==> config.mk <==
export PLATFORM = ihp-sg13g2
export DESIGN_NAME = hazard_controller_flat
export DESIGN_NICKNAME = d
export VERILOG_FILES = /design/src/rtl/hazard_controller_if.sv /design/src/rtl/hazard_controller.sv /design/src/flat_wrapper.sv
export SDC_FILE = /design/constraint.sdc
export NUM_CORES = 1
export LEC_CHECK = 0
export BUFFER_PORTS_ARGS = -buffer_cell sg13g2_buf_1
export CORE_ASPECT_RATIO = 1.1
export CORE_MARGIN = 25
export CORE_UTILIZATION = 50
export DETAILED_ROUTE_END_ITERATION = 6
export GPL_TIMING_DRIVEN = 0
export PLACE_DENSITY = 0.79
export RECOVER_POWER = 100
export REMOVE_ABC_BUFFERS = 1
export SLEW_MARGIN = 20
export SYNTH_ARGS = -nofsm -noshare
export SYNTH_HDL_FRONTEND = slang
export SYNTH_SLANG_ARGS = --single-unit
==> constraint.sdc <==
create_clock -name clk -period 2.4 [get_ports clk]
set_input_delay 0.24 -clock clk [delete_from_list [all_inputs] [get_ports clk]]
set_output_delay 0.24 -clock clk [all_outputs]
set_load 0.02 [all_outputs]
==> src/rtl/hazard_controller_if.sv <==
// Datapath <-> hazard controller bundle: register indices, writeback/memory/MDU
// status from the pipeline, and the stall/flush/forward controls back to it.
interface hazard_controller_if #(
    parameter int PERF_W = 32
);
    logic [4:0]        Rs1D;
    logic [4:0]        Rs2D;
    logic [4:0]        Rs1E;
    logic [4:0]        Rs2E;
    logic [4:0]        RdE;
    logic [4:0]        RdM;
    logic [4:0]        RdW;
    logic              RegWriteM;
    logic              RegWriteW;
    logic              LoadE;
    logic              PCSrcE;
    logic              MduStartE;
    logic              MemReqM;
    logic              MemAckM;
    logic              StallF;
    logic              StallD;
    logic              StallE;
    logic              StallM;
    logic              FlushD;
    logic              FlushE;
    logic              FlushM;
    logic              FlushW;
    logic [1:0]        ForwardAE;
    logic [1:0]        ForwardBE;
    logic              MduDoneE;
    logic [PERF_W-1:0] StallCycles;

    modport master (
        output Rs1D, Rs2D, Rs1E, Rs2E, RdE, RdM, RdW, RegWriteM, RegWriteW,
               LoadE, PCSrcE, MduStartE, MemReqM, MemAckM,
        input  StallF, StallD, StallE, StallM, FlushD, FlushE, FlushM, FlushW,
               ForwardAE, ForwardBE, MduDoneE, StallCycles
    );

    modport slave (
        input  Rs1D, Rs2D, Rs1E, Rs2E, RdE, RdM, RdW, RegWriteM, RegWriteW,
               LoadE, PCSrcE, MduStartE, MemReqM, MemAckM,
        output StallF, StallD, StallE, StallM, FlushD, FlushE, FlushM, FlushW,
               ForwardAE, ForwardBE, MduDoneE, StallCycles
    );
endinterface

==> src/rtl/hazard_controller.sv <==
// Pipeline sequencer for the 5-stage core: stall/flush generation for load-use,
// redirects, multi-cycle MDU ops and data-memory wait states, plus E-stage forwarding.
module hazard_controller #(
    parameter int MDU_LATENCY = 4,
    parameter int PERF_W      = 32
) (
    input  logic                clk,
    input  logic                rst,
    hazard_controller_if.slave  hz
);
    localparam logic [1:0] RUN      = 2'd0;
    localparam logic [1:0] MDU_BUSY = 2'd1;
    localparam logic [1:0] MEM_WAIT = 2'd2;

    localparam int              CNT_W    = $clog2(MDU_LATENCY + 1);
    localparam logic [CNT_W-1:0] CNT_LOAD = CNT_W'((MDU_LATENCY > 1) ? (MDU_LATENCY - 2) : 0);

    logic [1:0]        state_r;
    logic [1:0]        state_nxt_s;
    logic [CNT_W-1:0]  mdu_cnt_r;
    logic [CNT_W-1:0]  mdu_cnt_nxt_s;
    logic              ret_mdu_r;
    logic              ret_mdu_nxt_s;
    logic [PERF_W-1:0] stall_cycles_r;

    logic stall_f_s, stall_d_s, stall_e_s, stall_m_s;
    logic flush_d_s, flush_e_s, flush_m_s, flush_w_s;
    logic mdu_done_s;
    logic mem_wait_s;
    logic load_use_s;

    // M-stage result is younger than W, so it wins when both match.
    function automatic logic [1:0] fwd_sel(input logic [4:0] rs, input logic wr_m,
                                           input logic [4:0] rd_m, input logic wr_w,
                                           input logic [4:0] rd_w);
        logic [1:0] sel;
        if (wr_m && (rd_m != 5'd0) && (rd_m == rs)) begin
            sel = 2'b10;
        end else if (wr_w && (rd_w != 5'd0) && (rd_w == rs)) begin
            sel = 2'b01;
        end else begin
            sel = 2'b00;
        end
        return sel;
    endfunction

    assign mem_wait_s = hz.MemReqM && !hz.MemAckM;
    assign load_use_s = hz.LoadE && (hz.RdE != 5'd0) &&
                        ((hz.RdE == hz.Rs1D) || (hz.RdE == hz.Rs2D));

    // Next-state and control decode; freeze states ignore redirects and load-use.
    always_comb begin
        state_nxt_s   = state_r;
        mdu_cnt_nxt_s = mdu_cnt_r;
        ret_mdu_nxt_s = ret_mdu_r;
        stall_f_s = 1'b0; stall_d_s = 1'b0; stall_e_s = 1'b0; stall_m_s = 1'b0;
        flush_d_s = 1'b0; flush_e_s = 1'b0; flush_m_s = 1'b0; flush_w_s = 1'b0;
        mdu_done_s = 1'b0;
        case (state_r)
            RUN: begin
                if (mem_wait_s) begin
                    {stall_f_s, stall_d_s, stall_e_s, stall_m_s, flush_w_s} = 5'b11111;
                    ret_mdu_nxt_s = 1'b0;
                    state_nxt_s   = MEM_WAIT;
                end else if (hz.MduStartE) begin
                    if (MDU_LATENCY > 1) begin
                        {stall_f_s, stall_d_s, stall_e_s, flush_m_s} = 4'b1111;
                        mdu_cnt_nxt_s = CNT_LOAD;
                        state_nxt_s   = MDU_BUSY;
                    end else begin
                        mdu_done_s = 1'b1;
                    end
                end else if (load_use_s) begin
                    {stall_f_s, stall_d_s, flush_e_s} = 3'b111;
                end else if (hz.PCSrcE) begin
                    {flush_d_s, flush_e_s} = 2'b11;
                end else begin
                    state_nxt_s = RUN;
                end
            end
            MDU_BUSY: begin
                if (mem_wait_s) begin
                    {stall_f_s, stall_d_s, stall_e_s, stall_m_s, flush_w_s} = 5'b11111;
                    ret_mdu_nxt_s = 1'b1;
                    state_nxt_s   = MEM_WAIT;
                end else if (mdu_cnt_r == {CNT_W{1'b0}}) begin
                    mdu_done_s  = 1'b1;
                    state_nxt_s = RUN;
                end else begin
                    {stall_f_s, stall_d_s, stall_e_s, flush_m_s} = 4'b1111;
                    mdu_cnt_nxt_s = mdu_cnt_r - CNT_W'(1);
                end
            end
            MEM_WAIT: begin
                if (hz.MemAckM) begin
                    // The memory stage is released, but an interrupted MDU op still owns E.
                    if (ret_mdu_r) begin
                        {stall_f_s, stall_d_s, stall_e_s, flush_m_s} = 4'b1111;
                        state_nxt_s = MDU_BUSY;
                    end else begin
                        state_nxt_s = RUN;
                    end
                    ret_mdu_nxt_s = 1'b0;
                end else begin
                    {stall_f_s, stall_d_s, stall_e_s, stall_m_s, flush_w_s} = 5'b11111;
                end
            end
            default: begin
                state_nxt_s   = RUN;
                ret_mdu_nxt_s = 1'b0;
            end
        endcase
    end

    // FSM, MDU countdown and return flag.
    always_ff @(posedge clk or posedge rst) begin
        if (rst) begin
            state_r   <= RUN;
            mdu_cnt_r <= {CNT_W{1'b0}};
            ret_mdu_r <= 1'b0;
        end else begin
            state_r   <= state_nxt_s;
            mdu_cnt_r <= mdu_cnt_nxt_s;
            ret_mdu_r <= ret_mdu_nxt_s;
        end
    end

    // Stall-cycle performance counter; wraps naturally.
    always_ff @(posedge clk or posedge rst) begin
        if (rst) begin
            stall_cycles_r <= {PERF_W{1'b0}};
        end else if (stall_f_s) begin
            stall_cycles_r <= stall_cycles_r + PERF_W'(1);
        end else begin
            stall_cycles_r <= stall_cycles_r;
        end
    end

    assign hz.StallF      = !rst && stall_f_s;
    assign hz.StallD      = !rst && stall_d_s;
    assign hz.StallE      = !rst && stall_e_s;
    assign hz.StallM      = !rst && stall_m_s;
    assign hz.FlushD      = !rst && flush_d_s;
    assign hz.FlushE      = !rst && flush_e_s;
    assign hz.FlushM      = !rst && flush_m_s;
    assign hz.FlushW      = !rst && flush_w_s;
    assign hz.MduDoneE    = !rst && mdu_done_s;
    assign hz.ForwardAE   = rst ? 2'b00 : fwd_sel(hz.Rs1E, hz.RegWriteM, hz.RdM, hz.RegWriteW, hz.RdW);
    assign hz.ForwardBE   = rst ? 2'b00 : fwd_sel(hz.Rs2E, hz.RegWriteM, hz.RdM, hz.RegWriteW, hz.RdW);
    assign hz.StallCycles = stall_cycles_r;
endmodule

==> src/flat_wrapper.sv <==
// flat-port wrapper written by rule: the top's interface ports become plain ports
module hazard_controller_flat 
#(
    parameter int MDU_LATENCY = 4,
    parameter int PERF_W      = 32
)
  (clk, rst, hz_Rs1D, hz_Rs2D, hz_Rs1E, hz_Rs2E, hz_RdE, hz_RdM, hz_RdW, hz_RegWriteM, hz_RegWriteW, hz_LoadE, hz_PCSrcE, hz_MduStartE, hz_MemReqM, hz_MemAckM, hz_StallF, hz_StallD, hz_StallE, hz_StallM, hz_FlushD, hz_FlushE, hz_FlushM, hz_FlushW, hz_ForwardAE, hz_ForwardBE, hz_MduDoneE, hz_StallCycles);
  hazard_controller_if #(.PERF_W(PERF_W)) hz_i ();
  input  logic clk;
  input  logic rst;
  input wire logic [$bits(hz_i.Rs1D)-1:0] hz_Rs1D;
  input wire logic [$bits(hz_i.Rs2D)-1:0] hz_Rs2D;
  input wire logic [$bits(hz_i.Rs1E)-1:0] hz_Rs1E;
  input wire logic [$bits(hz_i.Rs2E)-1:0] hz_Rs2E;
  input wire logic [$bits(hz_i.RdE)-1:0] hz_RdE;
  input wire logic [$bits(hz_i.RdM)-1:0] hz_RdM;
  input wire logic [$bits(hz_i.RdW)-1:0] hz_RdW;
  input wire logic [$bits(hz_i.RegWriteM)-1:0] hz_RegWriteM;
  input wire logic [$bits(hz_i.RegWriteW)-1:0] hz_RegWriteW;
  input wire logic [$bits(hz_i.LoadE)-1:0] hz_LoadE;
  input wire logic [$bits(hz_i.PCSrcE)-1:0] hz_PCSrcE;
  input wire logic [$bits(hz_i.MduStartE)-1:0] hz_MduStartE;
  input wire logic [$bits(hz_i.MemReqM)-1:0] hz_MemReqM;
  input wire logic [$bits(hz_i.MemAckM)-1:0] hz_MemAckM;
  output wire logic [$bits(hz_i.StallF)-1:0] hz_StallF;
  output wire logic [$bits(hz_i.StallD)-1:0] hz_StallD;
  output wire logic [$bits(hz_i.StallE)-1:0] hz_StallE;
  output wire logic [$bits(hz_i.StallM)-1:0] hz_StallM;
  output wire logic [$bits(hz_i.FlushD)-1:0] hz_FlushD;
  output wire logic [$bits(hz_i.FlushE)-1:0] hz_FlushE;
  output wire logic [$bits(hz_i.FlushM)-1:0] hz_FlushM;
  output wire logic [$bits(hz_i.FlushW)-1:0] hz_FlushW;
  output wire logic [$bits(hz_i.ForwardAE)-1:0] hz_ForwardAE;
  output wire logic [$bits(hz_i.ForwardBE)-1:0] hz_ForwardBE;
  output wire logic [$bits(hz_i.MduDoneE)-1:0] hz_MduDoneE;
  output wire logic [$bits(hz_i.StallCycles)-1:0] hz_StallCycles;
  assign hz_i.Rs1D = hz_Rs1D;
  assign hz_i.Rs2D = hz_Rs2D;
  assign hz_i.Rs1E = hz_Rs1E;
  assign hz_i.Rs2E = hz_Rs2E;
  assign hz_i.RdE = hz_RdE;
  assign hz_i.RdM = hz_RdM;
  assign hz_i.RdW = hz_RdW;
  assign hz_i.RegWriteM = hz_RegWriteM;
  assign hz_i.RegWriteW = hz_RegWriteW;
  assign hz_i.LoadE = hz_LoadE;
  assign hz_i.PCSrcE = hz_PCSrcE;
  assign hz_i.MduStartE = hz_MduStartE;
  assign hz_i.MemReqM = hz_MemReqM;
  assign hz_i.MemAckM = hz_MemAckM;
  assign hz_StallF = hz_i.StallF;
  assign hz_StallD = hz_i.StallD;
  assign hz_StallE = hz_i.StallE;
  assign hz_StallM = hz_i.StallM;
  assign hz_FlushD = hz_i.FlushD;
  assign hz_FlushE = hz_i.FlushE;
  assign hz_FlushM = hz_i.FlushM;
  assign hz_FlushW = hz_i.FlushW;
  assign hz_ForwardAE = hz_i.ForwardAE;
  assign hz_ForwardBE = hz_i.ForwardBE;
  assign hz_MduDoneE = hz_i.MduDoneE;
  assign hz_StallCycles = hz_i.StallCycles;
  hazard_controller #(.MDU_LATENCY(MDU_LATENCY), .PERF_W(PERF_W)) u_core (.clk(clk), .rst(rst), .hz(hz_i));
endmodule
### After elaboration in Yosys (flattened, before gate mapping)

Cells that the tools add are included.

| word-level totals | value |
|---|---|
| flip-flop bits (word level) | 38 |
| output and inout port bits | 45 |
| logic and storage cells | 107 |

| cells by class | value |
|---|---|
| $add $sub $neg | 2 |
| equal/unequal tests | 18 |
| muxes and demuxes | 54 |
| reductions and logical operators | 29 |

Operators with widths:

| kind | number |
|---|---|
| 32-bit by 1-bit adder with 32-bit output (second input constant) | 1 |
| 1-bit 2-to-1 mux | 32 |
| 5-bit == test | 6 |
| 2-bit 2-to-1 mux | 11 |
| 1-bit logical AND | 16 |
| 5-bit nonzero test | 3 |
| 3-bit 2-to-1 mux | 4 |
| 1-bit case mux with 3 select lines | 4 |
| 2-bit != test (second input constant) | 5 |
| 4-bit by 3-bit != test with 1-bit output (second input constant) | 2 |
| 2-bit case mux with 3 select lines | 1 |
| 3-bit case mux with 2 select lines | 1 |
| 5-bit AND reduction | 1 |
| 2-bit by 1-bit != test with 1-bit output (second input constant) | 2 |
| 4-bit AND reduction | 1 |
| 3-bit zero test | 1 |
| 3-bit by 1-bit != test with 1-bit output (second input constant) | 1 |
| 3-bit AND reduction | 1 |
| 3-bit by 1-bit subtractor with 3-bit output (second input constant) | 1 |
| 2-bit by 1-bit == test with 1-bit output (second input constant) | 1 |
| 2-bit == test (second input constant) | 1 |
| 1-bit zero test | 2 |
| 2-bit zero test | 1 |
| 1-bit case mux with 2 select lines | 1 |
| 3 further kinds | 3 |

### Longest topological paths before layout

Gate-level depths: netlist (run 1).

| logic depth | value |
|---|---|
| depth in word-level cells | 8 |
| gate-level depth with buffers | 7 |
| depth with buffers taken out | 6 |

### Worst setup path after synthesis (run 1)

No wires, ideal clock.

| timing | value |
|---|---|
| path kind | input -> output |
| start | in rst |
| end | out hz_ForwardAE[0] |
| data arrival time | 1,573 ps |
| required time | 2,160 ps |
| path slack | 587 ps |
| stages | 4 |
| cell sequence | inv_1 > nand3_1 > or4_1 > nor4_1 |

| on the way | value |
|---|---|
| word-level cells in the longest chain between the ends | 1 |

Ends and longest elaborated chain:

| what | RTL line | source |
|---|---|---|
| start, declared | flat_wrapper.sv:10 | `input logic rst;` |
| 2-bit 2-to-1 mux | hazard_controller.sv:148 | `assign hz.ForwardAE = rst ? 2'b00 : fwd_sel(hz.Rs1E, hz.RegWriteM, hz.RdM, hz.RegWriteW, hz.RdW);` |
| end, declared | flat_wrapper.sv:33 | `output wire logic [$bits(hz_i.ForwardAE)-1:0] hz_ForwardAE;` |

No other way between the ends.

### Final worst setup path (run 1)

| timing | value |
|---|---|
| start | reg u_core.stall_cycles_r[1] (netlist: u_core.hz.StallCycles[1]) |
| end | reg u_core.stall_cycles_r[22] (netlist: u_core.hz.StallCycles[22]) |

| on the way | value |
|---|---|
| word-level cells in the longest chain between the ends | 1 |

Ends and longest elaborated chain:

| what | RTL line | source |
|---|---|---|
| start, declared | hazard_controller.sv:24 | `logic [PERF_W-1:0] stall_cycles_r;` |
| start signal, assigned | hazard_controller.sv:131 | `stall_cycles_r <= {PERF_W{1'b0}};` |
| start signal, assigned | hazard_controller.sv:133 | `stall_cycles_r <= stall_cycles_r + PERF_W'(1);` |
| start signal, assigned | hazard_controller.sv:135 | `stall_cycles_r <= stall_cycles_r;` |
| 32-bit by 1-bit adder with 32-bit output | hazard_controller.sv:133 |  |

No other way between the ends.
A chain may end at the register's enable or synchronous reset.

==> flow_results.xml, run 1 <==
<?xml version="1.0" encoding="UTF-8"?>
<metrics>
  <group name="outcome">
    <metric name="status" unit="">finished clean</metric>
  </group>
  <group name="floorplan">
    <metric name="tap-cell-count" unit="">0</metric>
    <metric name="boundaryPins" unit="">89</metric>
    <metric name="die_footprint" unit="sq mm">0.0197</metric>
    <metric name="die-width" unit="um">136</metric>
    <metric name="design.core.area" unit="sq mm">0.00775</metric>
    <metric name="core.rowCount" unit="">24</metric>
    <metric name="initial_utilization" unit="%">52.8</metric>
    <metric name="dieHeight" unit="um">145</metric>
  </group>
  <group name="grt">
    <metric name="grt_remaining_overflow" unit="">0</metric>
    <metric name="antenna_found_initial" unit="">0</metric>
    <metric name="grt_pass1_wl" unit="um">14300</metric>
    <metric name="grt_util_metal3" unit="%">10.5</metric>
    <metric name="use_metal4" unit="%">0</metric>
    <metric name="grt_busiest_layer" unit="">Metal2</metric>
    <metric name="maximum_number_of_pins_on_one_net_before_global_route_repair" unit="">9</metric>
    <metric name="groute.layer.metal2.usage" unit="%">16.3</metric>
    <metric name="grt_pass1_vias" unit="">2141</metric>
    <metric name="groute.usage.overall" unit="%">6.56</metric>
  </group>
  <group name="routing">
    <metric name="drt-wirelength-per-cell" unit="um">26.7</metric>
    <metric name="postRouteAntennaNets" unit="">0</metric>
    <metric name="routed-via-count" unit="">2030</metric>
    <metric name="final_routed_wirelength" unit="um">9250</metric>
    <metric name="detail_route.vias_per_cell" unit="">5.87</metric>
    <metric name="starting_drc_count_in_detailed_routing" unit="">120</metric>
    <metric name="detail_route.first_pass.iterations" unit="">4</metric>
    <metric name="drc" unit="">0</metric>
  </group>
  <group name="clock_tree">
    <metric name="cts-resized-gates" unit="">0</metric>
    <metric name="cts.path.max_buffers" unit="">2</metric>
    <metric name="clk_transition_reported_paths" unit="ns">0.05</metric>
    <metric name="clk-insertion-delay-late" unit="ns">0.22</metric>
    <metric name="cts_setup_buffers" unit="">0</metric>
    <metric name="cts-buffers-inserted" unit="">9</metric>
    <metric name="cts-htree-levels" unit="">3</metric>
    <metric name="root_buffer" unit="">buf_4</metric>
    <metric name="cts_num_sinks" unit="">38</metric>
    <metric name="cts-hold-fix-buffers" unit="">0</metric>
    <metric name="cts_tree" unit="">done</metric>
  </group>
  <group name="sta">
    <metric name="rsz0062_at_grt" unit="">false</metric>
    <metric name="drv_slew" unit="">0</metric>
    <metric name="hold_violations" unit="">0</metric>
    <metric name="finalWorstPathRequiredPeriod" unit="ns">1.74</metric>
    <metric name="number_of_max_fanout_violations_in_the_final_report" unit="">0</metric>
    <metric name="max_slew_margin" unit="%">88.8</metric>
    <metric name="worstMarginPinSlew" unit="ns">0.282</metric>
    <metric name="finalCritPeriodShare" unit="%">72.7</metric>
    <metric name="fmax" unit="MHz">573</metric>
    <metric name="final_critical_path_setup_slack" unit="ns">0.656</metric>
    <metric name="finalSetupViolations" unit="">0</metric>
    <metric name="final.setup_skew" unit="ns">0.00745</metric>
  </group>
  <group name="worst_setup_path">
    <metric name="crit_path_max_incr_delay" unit="ns">0.26</metric>
    <metric name="cp_top_family" unit="">simple AND/OR/NAND/NOR gates</metric>
    <metric name="timing_worst_setup_path_type" unit="">reg -&gt; reg</metric>
    <metric name="critPathBufInv" unit="">2</metric>
    <metric name="timing.critical_path.required" unit="ns">2.48</metric>
    <metric name="worst_path_max_delay_cell" unit="">and4_1</metric>
    <metric name="crit_path_cell_trace" unit="">nand4_1, nor3_1, buf_1, and4_1, buf_1, nand4_1, xnor2_1</metric>
    <metric name="worst_ep_arrival" unit="ns">1.83</metric>
    <metric name="critical_path.endpoint_type" unit="">flip-flop</metric>
    <metric name="top_fanout_value_on_the_critical_path" unit="">8</metric>
    <metric name="critPathLaunchType" unit="">flip-flop</metric>
  </group>
  <group name="layout">
    <metric name="areaGrowthSynthToFinish" unit="%">19.7</metric>
    <metric name="layout.core_utilization" unit="%">63.2</metric>
    <metric name="post_route_cells_drive_above_1_share" unit="%">2.60</metric>
    <metric name="final_nets" unit="">390</metric>
    <metric name="insertedDiodeCount" unit="">0</metric>
    <metric name="fillCellCount" unit="">417</metric>
  </group>
  <group name="power_and_ir_drop">
    <metric name="p_seq_share" unit="%">63.7</metric>
    <metric name="power.share.clock" unit="%">17.3</metric>
    <metric name="intPower" unit="W">0.00123</metric>
    <metric name="power_density" unit="mW/mm^2">332</metric>
    <metric name="p_sw_share" unit="%">24.2</metric>
    <metric name="net-switching-power" unit="W">0.000394</metric>
    <metric name="combinationalPowerShare" unit="%">19.0</metric>
    <metric name="irDropWorstVdd" unit="mV">3.85</metric>
    <metric name="cellLeakagePower" unit="nW">198</metric>
  </group>
  <group name="synth">
    <metric name="ys_top_cells_by_count" unit="">38 x dfrbpq_1, 34 x xnor2_1, 28 x xor2_1</metric>
    <metric name="yosys.area.top_type_share" unit="%">45.5</metric>
    <metric name="number_of_library_cell_types_mapped_by_synthesis" unit="">27</metric>
    <metric name="synth_flop_cell" unit="">dfrbpq_1</metric>
    <metric name="ys_ff_latch" unit="">38</metric>
    <metric name="post_synth.cell_area_avg" unit="sq um">17.1</metric>
    <metric name="seq_area_frac_synth" unit="%">45.5</metric>
    <metric name="post_synthesis_cell_type_with_the_largest_combined_area" unit="">dfrbpq_1</metric>
    <metric name="syn_inst" unit="">240</metric>
    <metric name="post-synth-top-count-cell" unit="">dfrbpq_1</metric>
    <metric name="yosysWarningCount" unit="">1</metric>
    <metric name="main_area_contributors_after_synthesis" unit="">dfrbpq_1 45%, xnor2_1 12%, xor2_1 9.9%</metric>
    <metric name="synth.cell_area" unit="sq mm">0.00409</metric>
  </group>
  <group name="place">
    <metric name="detailedPlace.worstSlack" unit="ns">0.626</metric>
    <metric name="place_congestion" unit="">0.564</metric>
    <metric name="dp_hpwl" unit="um">7710</metric>
    <metric name="port_buffers" unit="">88</metric>
  </group>
  <group name="worst_hold_path">
    <metric name="hold_path_class" unit="">in -&gt; reg</metric>
  </group>
  <group name="job">
    <metric name="max_cap_violations" unit="">0</metric>
  </group>
</metrics>
-- sequential cells by signal, summed over array words and instances (netlist names) --
name / cells
u_core.state_r: 2
u_core.ret_mdu_r: 1
u_core.hz.StallCycles: 32
u_core.mdu_cnt_r: 3
-- routing by layer --
layer / wire length, um / share of wire [%]
Metal3: 4370 / 47
Metal2: 4730 / 51
Metal5: 0 / 0
Metal4: 149 / 1.6
-- placed cells by master (no fill, tap or decap), drive strengths merged --
master / n
buf: 110
dfrbpq: 38
xnor2: 34
xor2: 28
nand3: 18
nand4: 15
nand2: 15
and2: 11
nor2: 10
nor3: 8
inv: 8
nor4: 8
nor2b: 7
o21ai: 6
a21oi: 6
and4: 4
a22oi: 4
or4: 4
nand2b: 4
or2: 2
and3: 2
nand3b: 2
or3: 1
a21o: 1
-- final timing paths --
kind,start,endpoint,slack [ns],depth (start not counted)
setup / recovery,u_core.hz.StallCycles[1]$_DFFE_PP0P_,u_core.hz.StallCycles[22]$_DFFE_PP0P_,0.66,7
hold / removal,hz_MemAckM,u_core.state_r[1]$_DFFE_PP0P_,0.21,2
setup reg to reg,u_core.hz.StallCycles[1]$_DFFE_PP0P_,u_core.hz.StallCycles[22]$_DFFE_PP0P_,0.66,7
hold reg to reg,u_core.hz.StallCycles[31]$_DFFE_PP0P_,u_core.hz.StallCycles[31]$_DFFE_PP0P_,0.28,1
max in group asynchronous,rst,u_core.hz.StallCycles[30]$_DFFE_PP0P_,1.24,6
min in group asynchronous,rst,u_core.hz.StallCycles[6]$_DFFE_PP0P_,0.61,4
-- stage by stage --
step / area (sq um) / instances / power [W] / setup TNS [ns] / hold WS (ns)
2_1_floorplan: 4030 / 234 / 0.00123 / 0 / 0.256
5_1_grt: 4900 / 346 / 0.00171 / 0 / 0.201
3_5_place_dp: 4760 / 335 / 0.00136 / 0 / 0.269
3_3_place_gp: 4670 / 322 / 0.00133 / -0.0213 / 0.270
4_1_cts: 4910 / 346 / 0.00164 / 0 / 0.206
6_report: 4900 / 346 / 0.00162 / 0 / 0.211
-- cell type report --
class	instances	area [sq um]	share of cell area, %
multi-input combinational	190	2130	43.5
sequential	38	1860	38.0
timing repair buffer	101	733	15.0
clock buffer	9	131	2.67
inverter	6	32.7	0.667
clock inverter	2	10.9	0.222
-- worst register-to-register path: stages (launching register included) --
cell      delay (ns)
dfrbpq_1        0.25
nand4_1         0.17
nor3_1          0.18
buf_1           0.20
and4_1          0.26
buf_1           0.20
nand4_1         0.21
xnor2_1         0.14
-- kinds of logic after synthesis --
group | after synthesis | synth area share, %
xor+xnor | 62 | 22.0
buf+inv | 12 | 2.31
compound gates | 17 | 4.03
simple gates | 111 | 26.2
flops | 38 | 45.5
-- power by group through the flow --
stage	sequential, W	combinational, W	clock (W)
after global placement	0.00104	0.000293	0
after global routing	0.00105	0.000343	0.000319
after floorplan	0.00106	0.000164	0
final	0.00103	0.000309	0.000282
after detailed placement	0.00104	0.000311	0
after CTS	0.00103	0.000311	0.000290
(Power assumes the default switching activity.)
==> run 2: changes to the inputs <==
Settings changed: CORE_UTILIZATION 50 to 46, PLACE_DENSITY 0.79 to 0.76.
Clock period 2.4 ns to 1.45 ns, I/O delays scaled along.
==> flow_results.xml, run 2 (synthesis results as in run 1) <==
<?xml version="1.0" encoding="UTF-8"?>
<metrics>
  <group name="worst_setup_path">
    <metric name="crit_path_cell_trace" unit="">nor3_2, nand2b_1, a22oi_1, o21ai_1, buf_2, buf_8, and2_2, buf_8</metric>
    <metric name="critPathLaunchType" unit="">flip-flop</metric>
    <metric name="worst_setup_path_endpoint" unit="">hz_StallD</metric>
    <metric name="timing_worst_setup_path_type" unit="">reg -&gt; out</metric>
    <metric name="ff2ff_path_depth" unit="">8</metric>
    <metric name="cp-startpoint" unit="">u_core.mdu_cnt_r[2]$_DFFE_PP0P_</metric>
    <metric name="worstReg2RegEnd" unit="">u_core.hz.StallCycles[26]$_DFFE_PP0P_</metric>
    <metric name="critical_path.endpoint_type" unit="">output port</metric>
    <metric name="timing.rr.start" unit="">u_core.hz.StallCycles[16]$_DFFE_PP0P_</metric>
    <metric name="top_fanout_value_on_the_critical_path" unit="">6</metric>
    <metric name="timing.critical_path.required" unit="ns">1.31</metric>
    <metric name="crit_path_max_incr_delay" unit="ns">0.20</metric>
    <metric name="register_to_register_path_setup_slack" unit="ns">0.06</metric>
    <metric name="worst_ep_arrival" unit="ns">1.25</metric>
    <metric name="critPathMostFrequentCell" unit="">buf_8</metric>
    <metric name="worst_path_max_delay_cell" unit="">dfrbpq_2</metric>
  </group>
  <group name="sta">
    <metric name="hold_violations" unit="">0</metric>
    <metric name="drv_slew" unit="">0</metric>
    <metric name="final.setup_skew" unit="ns">0.00639</metric>
    <metric name="finalSetupViolations" unit="">0</metric>
    <metric name="finalWorstPathRequiredPeriod" unit="ns">1.39</metric>
    <metric name="worstMarginPinSlew" unit="ns">0.252</metric>
    <metric name="worst_case_hold_slack" unit="ns">0.134</metric>
    <metric name="fmax" unit="MHz">719</metric>
    <metric name="rsz0062_at_grt" unit="">true</metric>
    <metric name="finalCritPeriodShare" unit="%">96.0</metric>
    <metric name="number_of_max_fanout_violations_in_the_final_report" unit="">0</metric>
    <metric name="max_slew_margin" unit="%">90.0</metric>
  </group>
  <group name="routing">
    <metric name="routed-via-count" unit="">2105</metric>
    <metric name="detail_route.vias_per_cell" unit="">5.74</metric>
    <metric name="detail_route.first_pass.iterations" unit="">4</metric>
    <metric name="metal2_length" unit="um">5230</metric>
    <metric name="metal4_wirelength" unit="um">192</metric>
    <metric name="final_routed_wirelength" unit="um">9830</metric>
    <metric name="starting_drc_count_in_detailed_routing" unit="">181</metric>
    <metric name="drc" unit="">0</metric>
    <metric name="wl_metal3" unit="um">4410</metric>
    <metric name="postRouteAntennaNets" unit="">0</metric>
    <metric name="drt-wirelength-per-cell" unit="um">26.8</metric>
  </group>
  <group name="grt">
    <metric name="use_metal4" unit="%">0.0450</metric>
    <metric name="groute.layer.metal2.usage" unit="%">16.9</metric>
    <metric name="groute.usage.overall" unit="%">6.48</metric>
    <metric name="grt_remaining_overflow" unit="">0</metric>
    <metric name="grt_pass1_vias" unit="">2143</metric>
    <metric name="maximum_number_of_pins_on_one_net_before_global_route_repair" unit="">9</metric>
    <metric name="antenna_found_initial" unit="">0</metric>
    <metric name="grt_busiest_layer" unit="">Metal2</metric>
    <metric name="grt_pass1_wl" unit="um">14700</metric>
    <metric name="grt_util_metal3" unit="%">9.89</metric>
  </group>
  <group name="layout">
    <metric name="most-common-layout-cells" unit="">111 x buf_1, 34 x xnor2_1, 31 x dfrbpq_1</metric>
    <metric name="sequential_cell_area" unit="sq mm">0.00187</metric>
    <metric name="final_common_cell" unit="">buf_1</metric>
    <metric name="multiInputGateArea" unit="sq mm">0.00219</metric>
    <metric name="finalInstanceArea" unit="sq mm">0.00520</metric>
    <metric name="post_route_cells_drive_above_1_share" unit="%">10.1</metric>
    <metric name="insertedDiodeCount" unit="">0</metric>
    <metric name="final_nets" unit="">411</metric>
    <metric name="fillCellCount" unit="">448</metric>
    <metric name="stdcell_count" unit="">367</metric>
    <metric name="areaGrowthSynthToFinish" unit="%">27.0</metric>
    <metric name="number_of_flip_flops_under_the_largest_register_name" unit="">32</metric>
  </group>
  <group name="floorplan">
    <metric name="boundaryPins" unit="">89</metric>
    <metric name="dieHeight" unit="um">149</metric>
    <metric name="core.rowCount" unit="">25</metric>
    <metric name="die-width" unit="um">140</metric>
    <metric name="initial_utilization" unit="%">48.5</metric>
    <metric name="tap-cell-count" unit="">0</metric>
    <metric name="design.core.area" unit="sq mm">0.00844</metric>
    <metric name="die_footprint" unit="sq mm">0.0208</metric>
  </group>
  <group name="clock_tree">
    <metric name="cts_tree" unit="">done</metric>
    <metric name="clk-insertion-delay-late" unit="ns">0.23</metric>
    <metric name="clk_transition_reported_paths" unit="ns">0.04</metric>
    <metric name="cts-htree-levels" unit="">3</metric>
    <metric name="root_buffer" unit="">buf_4</metric>
    <metric name="cts-hold-fix-buffers" unit="">0</metric>
    <metric name="cts-buffers-inserted" unit="">9</metric>
    <metric name="cts.path.max_buffers" unit="">2</metric>
    <metric name="cts_num_sinks" unit="">38</metric>
  </group>
  <group name="worst_hold_path">
    <metric name="hold_path_class" unit="">in -&gt; reg</metric>
  </group>
  <group name="place">
    <metric name="place_congestion" unit="">0.583</metric>
    <metric name="dp_hpwl" unit="um">7840</metric>
    <metric name="dpl.cell_count" unit="">336</metric>
    <metric name="port_buffers" unit="">88</metric>
    <metric name="postPlaceCellArea" unit="sq mm">0.00477</metric>
  </group>
  <group name="power_and_ir_drop">
    <metric name="cellLeakagePower" unit="nW">229</metric>
    <metric name="power_density" unit="mW/mm^2">544</metric>
    <metric name="irDropWorstVdd" unit="mV">5.43</metric>
  </group>
  <group name="outcome">
    <metric name="status" unit="">finished clean</metric>
  </group>
  <group name="job">
    <metric name="max_cap_violations" unit="">0</metric>
  </group>
</metrics>
run 2: area by class of cell:
cell class	instances	share of cell area, %
clock buffers	9	2.51
clock inverters	2	0.209
inverters	6	0.628
multi-input cells	190	42.1
flip-flops and latches	38	36.1
repair buffers	122	18.5
run 2: what timing repair did:
action,in CTS,in global routing
resized for setup,10,23
setup endpoints to repair,13,20
setup buffers,6,16
pin swaps,1,14
hold endpoints to repair,0,0
run 2: per-layer routing:
metal   part of all wire, %  vias up
Metal1                    -     1122
Metal4                  2.0        2
Metal5                0.041        -
Metal3                   45       43
Metal2                   53      938
run 2: worst max-delay path: cells and delay by family (launching register included):
family                 cells  cell delay (ns)
AND/OR/NAND/NOR            3             0.31
AO/OA/AOI/OAI              2             0.22
buffers and inverters      3             0.29
flip-flops                 1             0.20
run 2: through the flow:
stage | TNS (ns) | worst slack [ns] | util (%) | total power (W)
final | 0 | 0.0584 | 61.6 | 0.00283
after global routing | -0.230 | -0.0482 | 61.6 | 0.00296
after CTS | -0.00335 | -0.00335 | 59.1 | 0.00275
after detailed placement | -2.39 | -0.264 | 56.6 | 0.00225
after global placement | -25.47 | -0.821 | 55.4 | 0.00221
after floorplan | -6.06 | -0.233 | - | 0.00203
run 2: power breakdown:
group | total [W] | switching, W | internal, W
Combinational | 0.000643 | 0.000355 | 0.000288
Sequential | 0.00172 | 0.000110 | 0.00161
Clock | 0.000463 | 0.000231 | 0.000231
run 2: worst min path at each step:
stage / slack [ns] / depth (start not counted) / endpoint / from
after global placement: 0.27 / 1 / u_core.mdu_cnt_r[2]$_DFFE_PP0P_ / u_core.mdu_cnt_r[2]$_DFFE_PP0P_
after floorplan: 0.20 / 1 / u_core.state_r[1]$_DFFE_PP0P_ / hz_MemAckM
final: 0.13 / 2 / u_core.state_r[1]$_DFFE_PP0P_ / hz_MemAckM
after global routing: 0.12 / 2 / u_core.state_r[1]$_DFFE_PP0P_ / hz_MemAckM
after CTS: 0.11 / 2 / u_core.state_r[1]$_DFFE_PP0P_ / hz_MemAckM
after detailed placement: 0.27 / 1 / u_core.mdu_cnt_r[2]$_DFFE_PP0P_ / u_core.mdu_cnt_r[2]$_DFFE_PP0P_
==> run 3: changes to the inputs <==
Settings changed: CORE_UTILIZATION 46 to 45, PLACE_DENSITY 0.76 to 0.75.
==> flow_results.xml, run 3 (synthesis results as in run 1) <==
<?xml version="1.0" encoding="UTF-8"?>
<metrics>
  <group name="outcome">
    <metric name="status" unit="">finished clean</metric>
  </group>
  <group name="worst_setup_path">
    <metric name="critPathBufInv" unit="">3</metric>
    <metric name="worst_ep_arrival" unit="ns">1.50</metric>
    <metric name="ff2ff_path_depth" unit="">9</metric>
    <metric name="top_fanout_value_on_the_critical_path" unit="">4</metric>
    <metric name="crit_path_cell_trace" unit="">nand4_1, buf_2, nor3_2, buf_2, buf_1, nor2b_1, nand3b_1, a21oi_1, xor2_1</metric>
    <metric name="timing_worst_setup_path_type" unit="">reg -&gt; reg</metric>
    <metric name="critPathMostFrequentCell" unit="">buf_2</metric>
    <metric name="critical_path.endpoint_type" unit="">flip-flop</metric>
    <metric name="crit_path_max_incr_delay" unit="ns">0.22</metric>
    <metric name="worst_path_max_delay_cell" unit="">dfrbpq_1</metric>
    <metric name="critPathLaunchType" unit="">flip-flop</metric>
    <metric name="timing.critical_path.depth" unit="">9</metric>
    <metric name="cp_top_family" unit="">simple AND/OR/NAND/NOR gates</metric>
    <metric name="timing.critical_path.required" unit="ns">1.55</metric>
  </group>
  <group name="clock_tree">
    <metric name="cts_tree" unit="">done</metric>
    <metric name="root_buffer" unit="">buf_4</metric>
    <metric name="cts_num_sinks" unit="">38</metric>
    <metric name="cts-htree-levels" unit="">3</metric>
    <metric name="cts-buffers-inserted" unit="">9</metric>
    <metric name="clk-insertion-delay-late" unit="ns">0.22</metric>
    <metric name="cts.path.max_buffers" unit="">2</metric>
    <metric name="cts-hold-fix-buffers" unit="">0</metric>
    <metric name="clk_transition_reported_paths" unit="ns">0.04</metric>
  </group>
  <group name="power_and_ir_drop">
    <metric name="combinationalPowerShare" unit="%">21.3</metric>
    <metric name="power_density" unit="mW/mm^2">544</metric>
    <metric name="irDropWorstVdd" unit="mV">5.28</metric>
    <metric name="p_sw_share" unit="%">24.3</metric>
    <metric name="power.share.clock" unit="%">16.6</metric>
    <metric name="net-switching-power" unit="W">0.000677</metric>
    <metric name="cellLeakagePower" unit="nW">254</metric>
    <metric name="p_total" unit="W">0.00279</metric>
    <metric name="intPower" unit="W">0.00212</metric>
    <metric name="p_seq_share" unit="%">62.1</metric>
  </group>
  <group name="sta">
    <metric name="drv_slew" unit="">0</metric>
    <metric name="finalSetupViolations" unit="">0</metric>
    <metric name="hold_violations" unit="">0</metric>
    <metric name="final.setup_skew" unit="ns">0.00554</metric>
    <metric name="max_slew_margin" unit="%">91.0</metric>
    <metric name="finalWorstPathRequiredPeriod" unit="ns">1.41</metric>
    <metric name="fmax" unit="MHz">710</metric>
    <metric name="number_of_max_fanout_violations_in_the_final_report" unit="">0</metric>
    <metric name="finalCritPeriodShare" unit="%">97.1</metric>
    <metric name="worstMarginPinSlew" unit="ns">0.225</metric>
  </group>
  <group name="layout">
    <metric name="sequential_cell_area" unit="sq mm">0.00188</metric>
    <metric name="number_of_flip_flops_under_the_largest_register_name" unit="">32</metric>
    <metric name="most-common-layout-cells" unit="">107 x buf_1, 34 x xnor2_1, 30 x dfrbpq_1</metric>
    <metric name="final_common_cell" unit="">buf_1</metric>
    <metric name="areaGrowthSynthToFinish" unit="%">25.4</metric>
    <metric name="layout.core_utilization" unit="%">57.9</metric>
    <metric name="insertedDiodeCount" unit="">0</metric>
    <metric name="multiInputGateArea" unit="sq mm">0.00217</metric>
    <metric name="fillCellCount" unit="">502</metric>
    <metric name="post_route_cells_drive_above_1_share" unit="%">9.14</metric>
    <metric name="final_nets" unit="">405</metric>
  </group>
  <group name="place">
    <metric name="dp_hpwl" unit="um">7660</metric>
    <metric name="port_buffers" unit="">88</metric>
    <metric name="place_congestion" unit="">0.584</metric>
  </group>
  <group name="floorplan">
    <metric name="core.rowCount" unit="">26</metric>
    <metric name="die_footprint" unit="sq mm">0.0211</metric>
    <metric name="boundaryPins" unit="">89</metric>
    <metric name="tap-cell-count" unit="">0</metric>
    <metric name="dieHeight" unit="um">150</metric>
    <metric name="design.core.area" unit="sq mm">0.00887</metric>
    <metric name="initial_utilization" unit="%">46.2</metric>
    <metric name="die-width" unit="um">141</metric>
  </group>
  <group name="routing">
    <metric name="final_routed_wirelength" unit="um">9610</metric>
    <metric name="postRouteAntennaNets" unit="">0</metric>
    <metric name="drc" unit="">0</metric>
    <metric name="starting_drc_count_in_detailed_routing" unit="">106</metric>
    <metric name="drt-wirelength-per-cell" unit="um">26.6</metric>
    <metric name="routed-via-count" unit="">2068</metric>
    <metric name="detail_route.vias_per_cell" unit="">5.73</metric>
    <metric name="detail_route.first_pass.iterations" unit="">4</metric>
  </group>
  <group name="grt">
    <metric name="groute.usage.overall" unit="%">6.17</metric>
    <metric name="grt_remaining_overflow" unit="">0</metric>
    <metric name="antenna_found_initial" unit="">0</metric>
    <metric name="grt_pass1_wl" unit="um">14000</metric>
    <metric name="maximum_number_of_pins_on_one_net_before_global_route_repair" unit="">9</metric>
    <metric name="grt_pass1_vias" unit="">2055</metric>
  </group>
  <group name="worst_hold_path">
    <metric name="min_delay_path_depth" unit="">2</metric>
    <metric name="hold_path_class" unit="">in -&gt; reg</metric>
  </group>
  <group name="job">
    <metric name="max_cap_violations" unit="">0</metric>
  </group>
</metrics>
run 3: routing by layer:
layer | routed length [um] | up-vias | GRT usage, %
Metal1 | - | 1104 | -
Metal2 | 4960 | 937 | 15.2
Metal3 | 4510 | 27 | 10.1
Metal4 | 137 | 0 | 0
Metal5 | 0 | - | 0
run 3: worst reg2reg max path, delay by kind of cell (launching register included):
kind	cells	stage delay, ns
and+or+nand+nor	4	0.51
xor gates and xnor gates	1	0.13
buffers and inverters	3	0.30
AOI/OAI and AO/OA	1	0.14
DFF	1	0.22
run 3: worst paths after layout:
path                                                               to                                  from  slack [ns]
worst max-delay path            u_core.hz.StallCycles[28]$_DFFE_PP0P_  u_core.hz.StallCycles[3]$_DFFE_PP0P_        0.04
max in group asynchronous       u_core.hz.StallCycles[10]$_DFFE_PP0P_                                   rst        0.79
min in group asynchronous       u_core.hz.StallCycles[20]$_DFFE_PP0P_                                   rst        0.40
worst max register to register  u_core.hz.StallCycles[28]$_DFFE_PP0P_  u_core.hz.StallCycles[3]$_DFFE_PP0P_        0.04
worst min register to register        u_core.mdu_cnt_r[2]$_DFFE_PP0P_       u_core.mdu_cnt_r[2]$_DFFE_PP0P_        0.29
worst min-delay path                    u_core.state_r[1]$_DFFE_PP0P_                            hz_MemAckM        0.13
run 3: cell type report:
type,count,area share (%)
Sequential cell,38,36.5
Clock buffer,9,2.54
Inverter,6,0.636
Clock inverter,2,0.212
Multi-Input combinational cell,190,42.2
Timing Repair Buffer,116,17.8
run 3: timing repair:
item | CTS | global route
gates resized for setup | 9 | 19
setup buffers | 4 | 10
pin swaps | 2 | 8
setup endpoints to repair | 11 | 16
run 3: power by group through the flow:
stage	sequential, W	combinational (W)	clock (W)
floorplan	0.00176	0.000271	0
global placement	0.00172	0.000487	0
detailed placement	0.00173	0.000524	0
CTS	0.00172	0.000542	0.000475
global route	0.00176	0.000652	0.000518
finish	0.00173	0.000594	0.000464
run 3: metrics by stage:
step	cell area (sq um)	worst slack (ns)	std cells	setup TNS [ns]	hold WS, ns
2_1_floorplan	4030	-0.233	234	-6.06	0.201
3_3_place_gp	4670	-0.842	322	-25.50	0.268
3_5_place_dp	4770	-0.165	336	-1.17	0.269
4_1_cts	4970	0.00176	351	0	0.124
5_1_grt	5130	-0.0867	361	-0.113	0.128
6_report	5130	0.0424	361	0	0.130
